--- config.mk ---
export PLATFORM = ihp-sg13g2
export DESIGN_NAME = ddr_wr_arb
export DESIGN_NICKNAME = d
export VERILOG_FILES = /design/src/rtl/ddr_wr_arb.sv
export SDC_FILE = /design/constraint.sdc
export NUM_CORES = 1
export LEC_CHECK = 0
export ABC_AREA = 1
export BUFFER_PORTS_ARGS = -buffer_cell sg13g2_buf_2
export CORE_MARGIN = 20
export CORE_UTILIZATION = 50
export CTS_CLUSTER_SIZE = 4
export DETAILED_ROUTE_END_ITERATION = 8
export GPL_ROUTABILITY_DRIVEN = 0
export PLACE_DENSITY = 0.84
export SLEW_MARGIN = 20
export SYNTH_ARGS = -nofsm -noshare
export SYNTH_HDL_FRONTEND = slang
export SYNTH_SLANG_ARGS = --single-unit
--- constraint.sdc ---
create_clock -name clk -period 2.39 [get_ports clk]
set_input_delay 0.717 -clock clk [delete_from_list [all_inputs] [get_ports clk]]
set_output_delay 0.717 -clock clk [all_outputs]
set_load 0.005 [all_outputs]
--- src/rtl/ddr_wr_arb.sv ---
// Two-requester round-robin arbiter that forwards one BLEN-word write burst to a DDR write master.
// Optional sticky drop-error output enabled by defining DDR_WR_ARB_ERR_EN.
module ddr_wr_arb #(
    parameter int unsigned BLEN = 16
) (
    input  logic        clk,
    input  logic        rst_n,
    input  logic        enb,
    input  logic        req0,
    input  logic        req1,
    output logic        ack0,
    output logic        ack1,
    input  logic [31:0] dout0,
    input  logic [31:0] dout1,
    input  logic [3:0]  strb0,
    input  logic [3:0]  strb1,
    input  logic        vout0,
    input  logic        vout1,
    output logic        ddr_req,
    input  logic        ddr_ack,
    output logic [31:0] ddr_dout,
    output logic [3:0]  ddr_strb,
    output logic        ddr_vout,
    output logic        busy
`ifdef DDR_WR_ARB_ERR_EN
    ,
    output logic        err
`endif
);

    typedef enum logic [1:0] {
        IDLE,
        GRANT,
        XFER
    } state_t;

    localparam logic [8:0] LAST_IDX = 9'(BLEN - 1);

    state_t      state, state_nxt;
    logic        gnt, gnt_nxt;
    logic        last_gnt;
    logic [8:0]  cnt;
    logic        g_vout;
    logic [31:0] g_dout;
    logic [3:0]  g_strb;
    logic        fwd;
    logic        ack_hit;

    // Data path of whichever requester currently holds the grant.
    assign g_vout  = gnt ? vout1 : vout0;
    assign g_dout  = gnt ? dout1 : dout0;
    assign g_strb  = gnt ? strb1 : strb0;
    assign fwd     = (state == XFER) && g_vout;
    assign ack_hit = (state == GRANT) && ddr_ack;

    assign ack0 = ack_hit && !gnt;
    assign ack1 = ack_hit && gnt;
    assign busy = (state != IDLE);

    // NOTE: every signal driven here gets a default first so no latch is inferred on idle paths.
    always_comb begin
        state_nxt = state;
        gnt_nxt   = gnt;
        case (state)
            IDLE: begin
                if (enb && (req0 || req1)) begin
                    state_nxt = GRANT;
                    // On a tie the requester that was not served last wins.
                    gnt_nxt   = (req0 && req1) ? ~last_gnt : req1;
                end
            end
            GRANT: begin
                if (ddr_ack) state_nxt = XFER;
            end
            XFER: begin
                if (g_vout && (cnt == LAST_IDX)) state_nxt = IDLE;
            end
            default: state_nxt = IDLE;
        endcase
    end

    // NOTE: state registers use non-blocking assignments so all flops update from pre-edge values.
    always_ff @(posedge clk or negedge rst_n) begin
        if (!rst_n) begin
            state    <= IDLE;
            gnt      <= 1'b0;
            last_gnt <= 1'b1;
            ddr_req  <= 1'b0;
            cnt      <= '0;
        end else begin
            state   <= state_nxt;
            gnt     <= gnt_nxt;
            ddr_req <= (state_nxt == GRANT);
            if (ack_hit) begin
                last_gnt <= gnt;
                cnt      <= '0;
            end else if (fwd) begin
                cnt <= cnt + 9'd1;
            end
        end
    end

    // Forwarded beat lags the requester by one cycle; non-granted beats are squashed to zero.
    always_ff @(posedge clk or negedge rst_n) begin
        if (!rst_n) begin
            ddr_vout <= 1'b0;
            ddr_dout <= '0;
            ddr_strb <= '0;
        end else begin
            ddr_vout <= fwd;
            ddr_dout <= fwd ? g_dout : '0;
            ddr_strb <= fwd ? g_strb : '0;
        end
    end

`ifdef DDR_WR_ARB_ERR_EN
    logic drop;

    assign drop = (state == XFER) ? (gnt ? vout0 : vout1) : (vout0 || vout1);

    always_ff @(posedge clk or negedge rst_n) begin
        if (!rst_n) begin
            err <= 1'b0;
        end else if (!enb) begin
            err <= 1'b0;
        end else if (drop) begin
            err <= 1'b1;
        end
    end
`endif

endmodule

# [Word-level counts from Yosys, hierarchy flattened]
# Index checks and enable logic that the tools add are counted.
# Widths: inputs -> output; s select.
[totals] register_bits=51 latch_bits=0 mem_bits_rw=0 rom_bits=0 in_bits=80 wordCells=39 n_memories=0
[classes] add_sub_neg=1 n_mul=0 div=0 order_cmp=0 eq_ne=4 n_shift=0 n_mux=12 n_bitwise=1 reduce_logical=13
[op_table] op="$mux 32" n=2
[op_table] op="$mux 9" n=2
[op_table] op="$add 9x1->9 const B" n=1
[op_table] op="$eq 9x4->1 const B" n=1
[op_table] op="$mux 4" n=2
[op_table] op="$logic_and 1x1->1" n=7
[op_table] op="$mux 2" n=3
[op_table] op="$pmux 2 s3" n=1
[op_table] op="$eq 2x1->1 const B" n=2
[op_table] op="$reduce_bool 2->1" n=2
[op_table] op="$eq 2x2->1 const B" n=1
[op_table] op="$logic_not 2->1" n=1
[op_table] op="$mux 1" n=2
[op_table] op="$reduce_and 2->1" n=1
[op_table] op="$logic_not 1->1" n=1
[op_table] op="$logic_or 1x1->1" n=1
[op_table] op="$not 1->1" n=1

# [Depth between registers and ports, before layout]
# Gate-level depths: netlist of the first run.
[depth] word_depth=5 depth_mapped=9 depth_no_buf=9

# [Worst setup path before layout of the first run]
# Ideal clock, no wire load.
[synth_path] kind="input to output" start="in ddr_ack" end="out ack0" arrival_ns=1.015 t_required_ns=1.673 path_slack_ns=0.658 stages=3 path_buffers=0 path_cell_list="nor2b_2 inv_2 nor2_1"
[synth_between] elab_chain_cells=2
[synth_rtl] element="start, declared" line_no="20" source="input logic ddr_ack,"
[synth_rtl] element="$logic_and 1x1->1" line_no="54" source="assign ack_hit = (state == GRANT) && ddr_ack;"
[synth_rtl] element="$logic_and 1x1->1" line_no="56" source="assign ack0 = ack_hit && !gnt;"
[synth_rtl] element="end, declared" line_no="11" source="output logic ack0,"
# No other way between the ends.

# [Final worst setup path of the first run]
# Same ends and word-level chain as after synthesis.

==> run_results.csv, run 1 <==
group,metric,value,unit
die,core-area,7420,um2
detailed_routing,ant_nets,0,
placed_design,portBuffers,120,
synth,synth-seq-area-share,61.2,%
die,start_util,53.9,%
synth,ys_warn_count,1,
die,nWellTaps,0,
clock_tree,cts_tree,"built",
setup_path,critPathSlowestCell,"nor2b_2",
synth,synth_area,4000,um2
finish,final_util,71.7,%
worst_hold_path,hold_depth,2,
synth,netlist_top_cells_area,"dfrbpq_1 61%, nand2_1 15%, a21oi_1 8.6%, nor2_1 2.5%, nor3_1 2.0%",
placed_design,hpwl,7920,um
timing,fin_crit_sh,83.0,%
timing,skew,0.00586,ns
timing,maxSlewHeadroom,91.1,%
detailed_routing,viasPerCell,5.06,
setup_path,cp.arrival,1.27,ns
timing,max_freq,0.504,GHz
clock_tree,cts_resized,0,
clock_tree,clk_pin_slew_worst_paths,0.04,ns
timing,hold_viol,0,
synth,synth_most_common_cell,"nand2_1",
clock_tree,clkLatencyLatePin,0.22,ns
die,core.rowCount,22,
clock_tree,clock_path_buffers,2,
global_route,grt_util_all_layers,7.62,%
timing,worst_pin_slew,0.224,ns
setup_path,startpoint_type,"input port",
detailed_routing,firstDrtPassIters,4,
synth,synth_top_cell_area_share,61.2,%
flow_run,cap_violations,0,
finish,nNetsFinal,465,
synth,post_synth.cell_area_avg,16.6,um2
setup_path,rrSetupSlack,0.97,ns
synth,synth_area_leader_cell,"dfrbpq_1",
worst_hold_path,min_to,"cnt[7]",
pwr,p_per_area,411,nW/um2
global_route,grt_pass1_wl,13600,um
setup_path,cp_data_required_time,1.67,ns
synth,syn_nets,321,
setup_path,timing.critical_path.buf_inv,3,
finish,antenna_cells,0,
timing,finalCriticalPeriod,1.98,ns
worst_hold_path,hp-class,"reg -> reg",
clock_tree,clkSinkCount,50,
die,fp.dieW,129,um
placed_design,dp_cells,374,
synth,synthFlopType,"dfrbpq_1",
finish,instances_no_fill,389,
timing,rsz0062_at_grt,"false",
setup_path,rr_worst_depth,8,
die,num_io_pins,121,
clock_tree,cts_setup_buffers,0,
die,die_h,129,um
setup_path,crit_path_max_incr_delay,0.17,ns
pwr,power.leakage,0.167,uW
detailed_routing,avgRoutedWirePerCell,24.1,um
detailed_routing,drcViolationCount,0,
synth,ys_types,20,
clock_tree,cts-htree-levels,3,
synth,ys_top_cells_by_count,"83 x nand2_1, 50 x dfrbpq_1, 38 x a21oi_1",
worst_hold_path,holdCritStartpoint,"cnt[7]",
synth,ys_seq_elements,50,
global_route,grt_max_degree,9,
clock_tree,holdBufCountCts,0,
synth,netlist_instances,241,
detailed_routing,routed_wl,9360,um
timing,setup_tns,0,ns
status,status,"complete, no violations",
detailed_routing,drtIter0Drc,75,
global_route,grt_pass1_vias,2055,
setup_path,cp_cell_sequence,"buf_2, nor2b_2, inv_2, nor2_1, buf_2",
setup_path,r2r_end,"ddr_dout[21]",
finish,area_delta_synth_final,33.0,%
setup_path,cpMostUsedCell,"buf_2",
setup_path,r2r-start,"gnt",
setup_path,endpoint_kind,"output pin",
timing,slew_violations,0,
detailed_routing,vias,1970,
setup_path,crit_path_max_fanout,7,
setup_path,path_class,"in -> out",
pwr,vdd_drop_max,3190,uV
finish,drive_gt1_share,36.2,%
global_route,grt-ovfl-total,0,
clock_tree,cts_buffers,9,
die,die_area,16800,um2
clock_tree,cts_root_buffer,"buf_4",
timing,drv_fanout,0,
setup_path,crit_family,"simple AND/OR/NAND/NOR gates",
timing,setup_violations,0,
global_route,antenna_found_initial,0,
==> through the flow <==
stage	instance area, um2	hold slack (ns)	worst slack (ns)	power (uW)
after floorplan	4000	0.270	0.658	1660
after detailed placement	5160	0.291	0.424	1890
after global placement	5160	0.285	0.432	1870
final	5320	0.297	0.407	2190
after CTS	5320	0.303	0.420	2200
after global routing	5320	0.316	0.353	2300
==> worst reg2reg max path, delay by kind of cell (launching register included) <==
kind,cells,stage delay [ns]
buffers and inverters,6,0.86
DFF,1,0.25
and+or+nand+nor,1,0.09
AOI/OAI and AO/OA,1,0.08
==> flip-flops by register name (all words and copies together), names as in the netlist <==
signal	cells
gnt	1
ddr_vout	1
ddr_strb	4
cnt	9
state	2
ddr_dout	32
last_gnt	1
==> cells in the final DEF (no fill, tap or decap), types with 4 or more instances in the layout <==
| master | netlist | layout |
|---|---|---|
| dfrbpq_1 | 50 | 50 |
| buf_4 | 3 | 9 |
| nor2_1 | 14 | 14 |
| nor2b_1 | 5 | 5 |
| buf_1 | 6 | 25 |
| nor3_1 | 9 | 9 |
| buf_2 | 3 | 120 |
| o21ai_1 | 5 | 5 |
| inv_2 | 4 | 4 |
| inv_1 | 8 | 14 |
| nand2_1 | 83 | 83 |
| a21oi_1 | 38 | 38 |
==> layer usage <==
metal	track usage [%]	vias to the layer above	routed length, um
Metal5	0	-	0
Metal1	-	1104	-
Metal2	17.3	843	4600
Metal3	13.6	23	4660
Metal4	0	0	102
==> cell families after synthesis <==
logic type             share of synthesized area, %
buffers and inverters                          4.67
DFF                                            61.2
and+or+nand+nor                                24.0
AOI/OAI and AO/OA                              10.1
==> report_power, final <==
part / switching, uW / internal [uW]
Sequential: 41.3 / 1340
Clock: 174 / 146
Combinational: 287 / 201
Total: 502 / 1690
==> how the worst max path moves through the flow <==
| stage | from | end | slack [ns] | depth (start not counted) |
|---|---|---|---|---|
| 3_3_place_gp | ddr_ack | ack0 | 0.43 | 5 |
| 6_report | ddr_ack | ack0 | 0.41 | 5 |
| 5_1_grt | ddr_ack | ack0 | 0.35 | 5 |
| 3_5_place_dp | ddr_ack | ack0 | 0.42 | 5 |
| 2_1_floorplan | ddr_ack | ack0 | 0.66 | 3 |
| 4_1_cts | ddr_ack | ack0 | 0.42 | 5 |
==> cell type report <==
cell class,instances,area [um2]
flip-flops and latches,50,2450
fillers,338,2100
multi-input cells,167,1360
repair buffers,145,1270
clock buffers,9,131
inverters,12,72.6
clock inverters,6,32.7
Power figures use the tool's default switching activity.
==> run 2: changes to the inputs <==
--- a/config.mk
+++ b/config.mk
@@ -5,14 +5,14 @@
 export SDC_FILE = /design/constraint.sdc
 export NUM_CORES = 1
 export LEC_CHECK = 0
-export ABC_AREA = 1
+export ABC_AREA = 0
 export BUFFER_PORTS_ARGS = -buffer_cell sg13g2_buf_2
 export CORE_MARGIN = 20
-export CORE_UTILIZATION = 50
+export CORE_UTILIZATION = 43
 export CTS_CLUSTER_SIZE = 4
 export DETAILED_ROUTE_END_ITERATION = 8
 export GPL_ROUTABILITY_DRIVEN = 0
-export PLACE_DENSITY = 0.84
+export PLACE_DENSITY = 0.76
 export SLEW_MARGIN = 20
 export SYNTH_ARGS = -nofsm -noshare
 export SYNTH_HDL_FRONTEND = slang
==> constraint.sdc (replaced) <==
create_clock -name clk -period 1.6 [get_ports clk]
set_input_delay 0.48 -clock clk [delete_from_list [all_inputs] [get_ports clk]]
set_output_delay 0.48 -clock clk [all_outputs]
set_load 0.005 [all_outputs]
==> run_results.csv, run 2 <==
group,metric,value,unit
global_route,antenna_found_initial,0,
timing,maxSlewHeadroom,90.8,%
die,die_area,18900,um2
timing,rsz0062_at_grt,"false",
synth,synth_area_leader_cell,"dfrbpq_1",
timing,slew_violations,0,
detailed_routing,drtIter0Drc,67,
synth,ys_top_cells_by_count,"50 x dfrbpq_1, 44 x nor2_1, 41 x a21oi_1",
timing,setup_tns,0,ns
clock_tree,cts_setup_buffers,0,
detailed_routing,viasPerCell,5.06,
die,core-area,9210,um2
die,nWellTaps,0,
setup_path,rrSetupSlack,0.46,ns
clock_tree,cts-htree-levels,3,
synth,netlist_instances,229,
synth,syn_nets,309,
timing,finalCriticalPeriod,1.35,ns
clock_tree,cts_tree,"built",
global_route,grt_util_all_layers,6.71,%
synth,ys_warn_count,1,
setup_path,cp_cell_sequence,"buf_2, nand2_1, nor2_1, and2_1, buf_2",
clock_tree,clk_pin_slew_worst_paths,0.05,ns
worst_hold_path,hp-class,"reg -> reg",
setup_path,endpoint_kind,"output pin",
timing,worst_pin_slew,0.230,ns
status,status,"complete, no violations",
setup_path,cp.arrival,0.87,ns
die,fp.dieW,138,um
timing,max_freq,0.738,GHz
timing,skew,0.00200,ns
global_route,grt_pass1_wl,13900,um
die,core.rowCount,25,
detailed_routing,routed_wl,9000,um
finish,instances_no_fill,377,
setup_path,crit_family,"simple AND/OR/NAND/NOR gates",
placed_design,hpwl,7610,um
finish,largest_register_ffs,32,
clock_tree,holdBufCountCts,0,
finish,reg.largest.list,"ddr_dout: 32 flops, cnt: 9 flops, ddr_strb: 4 flops",
clock_tree,cts_root_buffer,"buf_4",
clock_tree,clkSinkCount,50,
finish,nNetsFinal,453,
pwr,p_per_area,629,nW/um2
setup_path,startpoint_type,"input port",
synth,synth-seq-area-share,59.8,%
detailed_routing,firstDrtPassIters,4,
clock_tree,clock_path_buffers,2,
finish,antenna_cells,0,
synth,ys_types,24,
die,die_h,138,um
detailed_routing,vias,1907,
timing,fin_crit_sh,84.6,%
synth,synthFlopType,"dfrbpq_1",
placed_design,dp_cells,362,
global_route,grt_pass1_vias,2013,
finish,drive_gt1_share,35.8,%
global_route,grt_max_degree,9,
synth,synth_most_common_cell,"dfrbpq_1",
placed_design,portBuffers,120,
die,start_util,44.5,%
global_route,grt-ovfl-total,0,
finish,area_delta_synth_final,31.5,%
pwr,p_total,3390,uW
die,num_io_pins,121,
setup_path,cpMostUsedCell,"buf_2",
synth,synth_top_cell_area_share,59.8,%
placed_design,placed_cell_area,5230,um2
setup_path,critPathSlowestCell,"and2_1",
clock_tree,clkLatencyLatePin,0.23,ns
pwr,power.leakage,0.271,uW
synth,post_synth.cell_area_avg,17.9,um2
timing,drv_fanout,0,
pwr,vdd_drop_max,3570,uV
detailed_routing,avgRoutedWirePerCell,23.9,um
finish,regMostFlops,"ddr_dout",
finish,final_util,58.5,%
setup_path,cp_data_required_time,1.12,ns
detailed_routing,ant_nets,0,
timing,hold_viol,0,
finish,final_common_cell,"buf_2",
finish,most-common-layout-cells,"123 x buf_2, 50 x dfrbpq_1, 44 x nor2_1, 41 x a21oi_1, 36 x nor2b_1",
setup_path,crit_path_max_incr_delay,0.11,ns
finish,stdcell_area,5390,um2
setup_path,path_class,"in -> out",
detailed_routing,drcViolationCount,0,
setup_path,crit_path_max_fanout,2,
timing,setup_violations,0,
setup_path,timing.critical_path.buf_inv,2,
flow_run,cap_violations,0,
synth,netlist_top_cells_area,"dfrbpq_1 60%, a21oi_1 9.1%, nor2b_1 8.0%, nor2_1 7.8%, o21ai_1 1.8%",
clock_tree,cts_buffers,9,
synth,synth_area,4100,um2
clock_tree,cts_resized,0,
synth,ys_seq_elements,50,
[run 2: final timing paths]
| check | cells past startpoint | to | from |
|---|---|---|---|
| max | 5 | ack1 | ddr_ack |
| min | 1 | state[0] | state[1] |
| max reg2reg | 6 | ddr_dout[28] | gnt |
| min reg2reg | 1 | state[0] | state[1] |
| max in group asynchronous | 3 | ddr_vout | rst_n |
| min in group asynchronous | 1 | ddr_dout[3] | rst_n |
[run 2: logic make-up (layout without fill, tap and decap cells)]
| kind of cell | count (synthesis) | count (layout) | synth area share, % |
|---|---|---|---|
| multiplexers | 2 | 2 | 0.886 |
| XOR/XNOR | 2 | 2 | 0.709 |
| AO/OA/AOI/OAI | 50 | 50 | 11.2 |
| AND/OR/NAND/NOR | 106 | 106 | 22.6 |
| flip-flops | 50 | 50 | 59.8 |
| buffers and inverters | 19 | 167 | 4.87 |
[run 2: layout make-up]
cell class | count | area, um2
clock buffer | 9 | 131
clock inverter | 6 | 32.7
fill | 498 | 3820
inverter | 3 | 16.3
multi-input combinational | 160 | 1450
sequential | 50 | 2450
timing repair buffer | 149 | 1310
[run 2: worst register-to-register path, stage delays in order (launching register included)]
cell and delay, ns:
dfrbpq_1 0.20, buf_1 0.15, mux2_1 0.21, nand2_2 0.09, buf_4 0.14, buf_1 0.16, nor2_1 0.08
[run 2: stage by stage]
step | worst slack, ns | hold WS [ns]
6_report | 0.246 | 0.310
5_1_grt | 0.218 | 0.323
3_3_place_gp | 0.257 | 0.289
2_1_floorplan | 0.389 | 0.266
4_1_cts | 0.251 | 0.308
3_5_place_dp | 0.252 | 0.301
[run 2: power by group]
group | internal, uW | switching [uW]
logic | 375 | 466
registers | 2010 | 65.2
clock network | 218 | 259
[run 2: routing by layer]
| layer | global-route usage, % | up-vias | routed length, um |
|---|---|---|---|
| Metal2 | 16.3 | 795 | 4770 |
| Metal5 | 0 | - | 0 |
| Metal1 | - | 1092 | - |
| Metal3 | 11.1 | 20 | 4180 |
| Metal4 | 0 | 0 | 44 |
==> run 3: changes to the inputs <==
--- a/config.mk
+++ b/config.mk
@@ -8,11 +8,11 @@
 export ABC_AREA = 0
 export BUFFER_PORTS_ARGS = -buffer_cell sg13g2_buf_2
 export CORE_MARGIN = 20
-export CORE_UTILIZATION = 43
+export CORE_UTILIZATION = 47
 export CTS_CLUSTER_SIZE = 4
 export DETAILED_ROUTE_END_ITERATION = 8
 export GPL_ROUTABILITY_DRIVEN = 0
-export PLACE_DENSITY = 0.76
+export PLACE_DENSITY = 0.79
 export SLEW_MARGIN = 20
 export SYNTH_ARGS = -nofsm -noshare
 export SYNTH_HDL_FRONTEND = slang
==> constraint.sdc (replaced) <==
create_clock -name clk -period 1.25 [get_ports clk]
set_input_delay 0.375 -clock clk [delete_from_list [all_inputs] [get_ports clk]]
set_output_delay 0.375 -clock clk [all_outputs]
set_load 0.005 [all_outputs]
==> run_results.csv, run 3 (same netlist as run 2, synthesis figures left out) <==
group,metric,value,unit
timing,rsz0062_at_grt,"false",
detailed_routing,wl_metal3,4200,um
pwr,comb_power_share,24.6,%
detailed_routing,viasPerCell,5.21,
die,core.rowCount,23,
finish,nFillCells,413,
setup_path,crit_family,"simple AND/OR/NAND/NOR gates",
setup_path,crit_path_max_fanout,5,
timing,maxSlewHeadroom,91.1,%
timing,skew,0.00198,ns
detailed_routing,vias,1964,
pwr,netSwitchingFraction,23.6,%
clock_tree,cts-htree-levels,3,
timing,finalCriticalPeriod,1.16,ns
die,nWellTaps,0,
pwr,pwr-share-clk,14.3,%
pwr,power.internal,3330,uW
detailed_routing,routed_wl,9210,um
setup_path,path_class,"reg -> out",
detailed_routing,drcViolationCount,0,
finish,regMostFlops,"ddr_dout",
detailed_routing,drtIter0Drc,93,
clock_tree,clk_pin_slew_worst_paths,0.05,ns
die,core-area,8100,um2
status,status,"complete, no violations",
global_route,antenna_found_initial,0,
setup_path,cp.arrival,0.79,ns
clock_tree,cts_tree,"built",
detailed_routing,wl_metal4,56,um
finish,area_delta_synth_final,31.9,%
detailed_routing,avgRoutedWirePerCell,24.4,um
die,die_area,17800,um2
die,num_io_pins,121,
die,die_h,133,um
placed_design,portBuffers,120,
clock_tree,clock_path_buffers,2,
placed_design,place_ws,0.102,ns
global_route,grt_pass1_wl,13700,um
clock_tree,clkSinkCount,50,
timing,hold_viol,0,
global_route,grt_util_all_layers,7.23,%
timing,fin_crit_sh,93.0,%
timing,hold_ws,0.296,ns
die,start_util,50.6,%
setup_path,timing.critical_path.buf_inv,1,
pwr,p_per_area,807,nW/um2
global_route,grt-ovfl-total,0,
finish,final_common_cell,"buf_2",
setup_path,crit_path_max_incr_delay,0.22,ns
finish,most-common-layout-cells,"125 x buf_2, 49 x dfrbpq_1, 44 x nor2_1, 41 x a21oi_1, 36 x nor2b_1",
pwr,pwr-share-seq,61.1,%
setup_path,critPathSlowestCell,"dfrbpq_2",
clock_tree,clkLatencyLatePin,0.23,ns
pwr,vdd_drop_max,8250,uV
setup_path,cp_data_required_time,0.88,ns
pwr,power.leakage,0.198,uW
pwr,p_total,4360,uW
pwr,switchingPower,1030,uW
timing,slew_violations,0,
clock_tree,cts_resized,0,
finish,antenna_cells,0,
detailed_routing,ant_nets,0,
timing,setup_violations,0,
detailed_routing,firstDrtPassIters,4,
timing,setup_slack,0.0877,ns
worst_hold_path,hp-class,"reg -> reg",
finish,reg.largest.list,"ddr_dout: 32 flops, cnt: 9 flops, ddr_strb: 4 flops",
clock_tree,holdBufCountCts,0,
clock_tree,cts_buffers,9,
setup_path,cp_cell_sequence,"nand2_1, nor2_1, and2_1, buf_2",
finish,drive_gt1_share,36.6,%
setup_path,endpoint_kind,"output pin",
timing,drv_fanout,0,
global_route,grt_max_degree,9,
setup_path,rrSetupSlack,0.15,ns
die,fp.dieW,133,um
timing,max_freq,0.860,GHz
finish,largest_register_ffs,32,
clock_tree,cts_setup_buffers,0,
setup_path,startpoint_type,"flip-flop",
finish,nNetsFinal,453,
clock_tree,cts_root_buffer,"buf_4",
detailed_routing,wl_metal2,4950,um
timing,setup_tns,0,ns
timing,worst_pin_slew,0.222,ns
global_route,grt_pass1_vias,2021,
flow_run,cap_violations,0,
placed_design,hpwl,7630,um
-- run 3: cell count changes in the layout (fill, tap and decap cells not counted) --
cell	before	now
dfrbpq_2	0	1
buf_4	10	9
buf_2	123	125
buf_1	25	23
dfrbpq_1	50	49
buf_8	0	1
-- run 3: power by group through the flow --
stage | combinational [uW] | clock, uW | sequential (uW)
after floorplan | 681 | 0 | 2670
after global placement | 1060 | 0 | 2690
after detailed placement | 1080 | 0 | 2690
after CTS | 1090 | 643 | 2660
after global routing | 1220 | 693 | 2680
final | 1070 | 622 | 2670
-- run 3: cell type report --
cell class / count / area [um2] / share of cell area [%]
clock buffers: 9 / 131 / 2.42
clock inverters: 6 / 32.7 / 0.604
inverters: 3 / 16.3 / 0.302
multi-input cells: 160 / 1450 / 26.8
flip-flops and latches: 50 / 2450 / 45.4
repair buffers: 149 / 1320 / 24.5
-- run 3: worst paths after layout --
| check | to | cells past startpoint | start |
|---|---|---|---|
| hold / removal | state[0] | 1 | state[1] |
| min in group asynchronous | ddr_dout[31] | 1 | rst_n |
| setup / recovery | ack1 | 4 | state[0] |
| max in group asynchronous | cnt[3] | 2 | rst_n |
| setup reg to reg | ddr_dout[20] | 6 | gnt |
| hold reg to reg | state[0] | 1 | state[1] |
-- run 3: metal layers --
| metal | GRT usage, % | part of all wire [%] | up-vias |
|---|---|---|---|
| Metal3 | 11.6 | 46 | 19 |
| Metal2 | 18.1 | 54 | 856 |
| Metal1 | - | - | 1089 |
| Metal5 | 0 | 0 | - |
| Metal4 | 0 | 0.61 | 0 |
-- run 3: through the flow --
step,util [%],area [um2],instances
2_1_floorplan,-,4100,229
3_3_place_gp,64.7,5240,362
3_5_place_dp,64.7,5240,362
4_1_cts,66.7,5400,377
5_1_grt,66.7,5400,377
6_report,66.7,5400,377
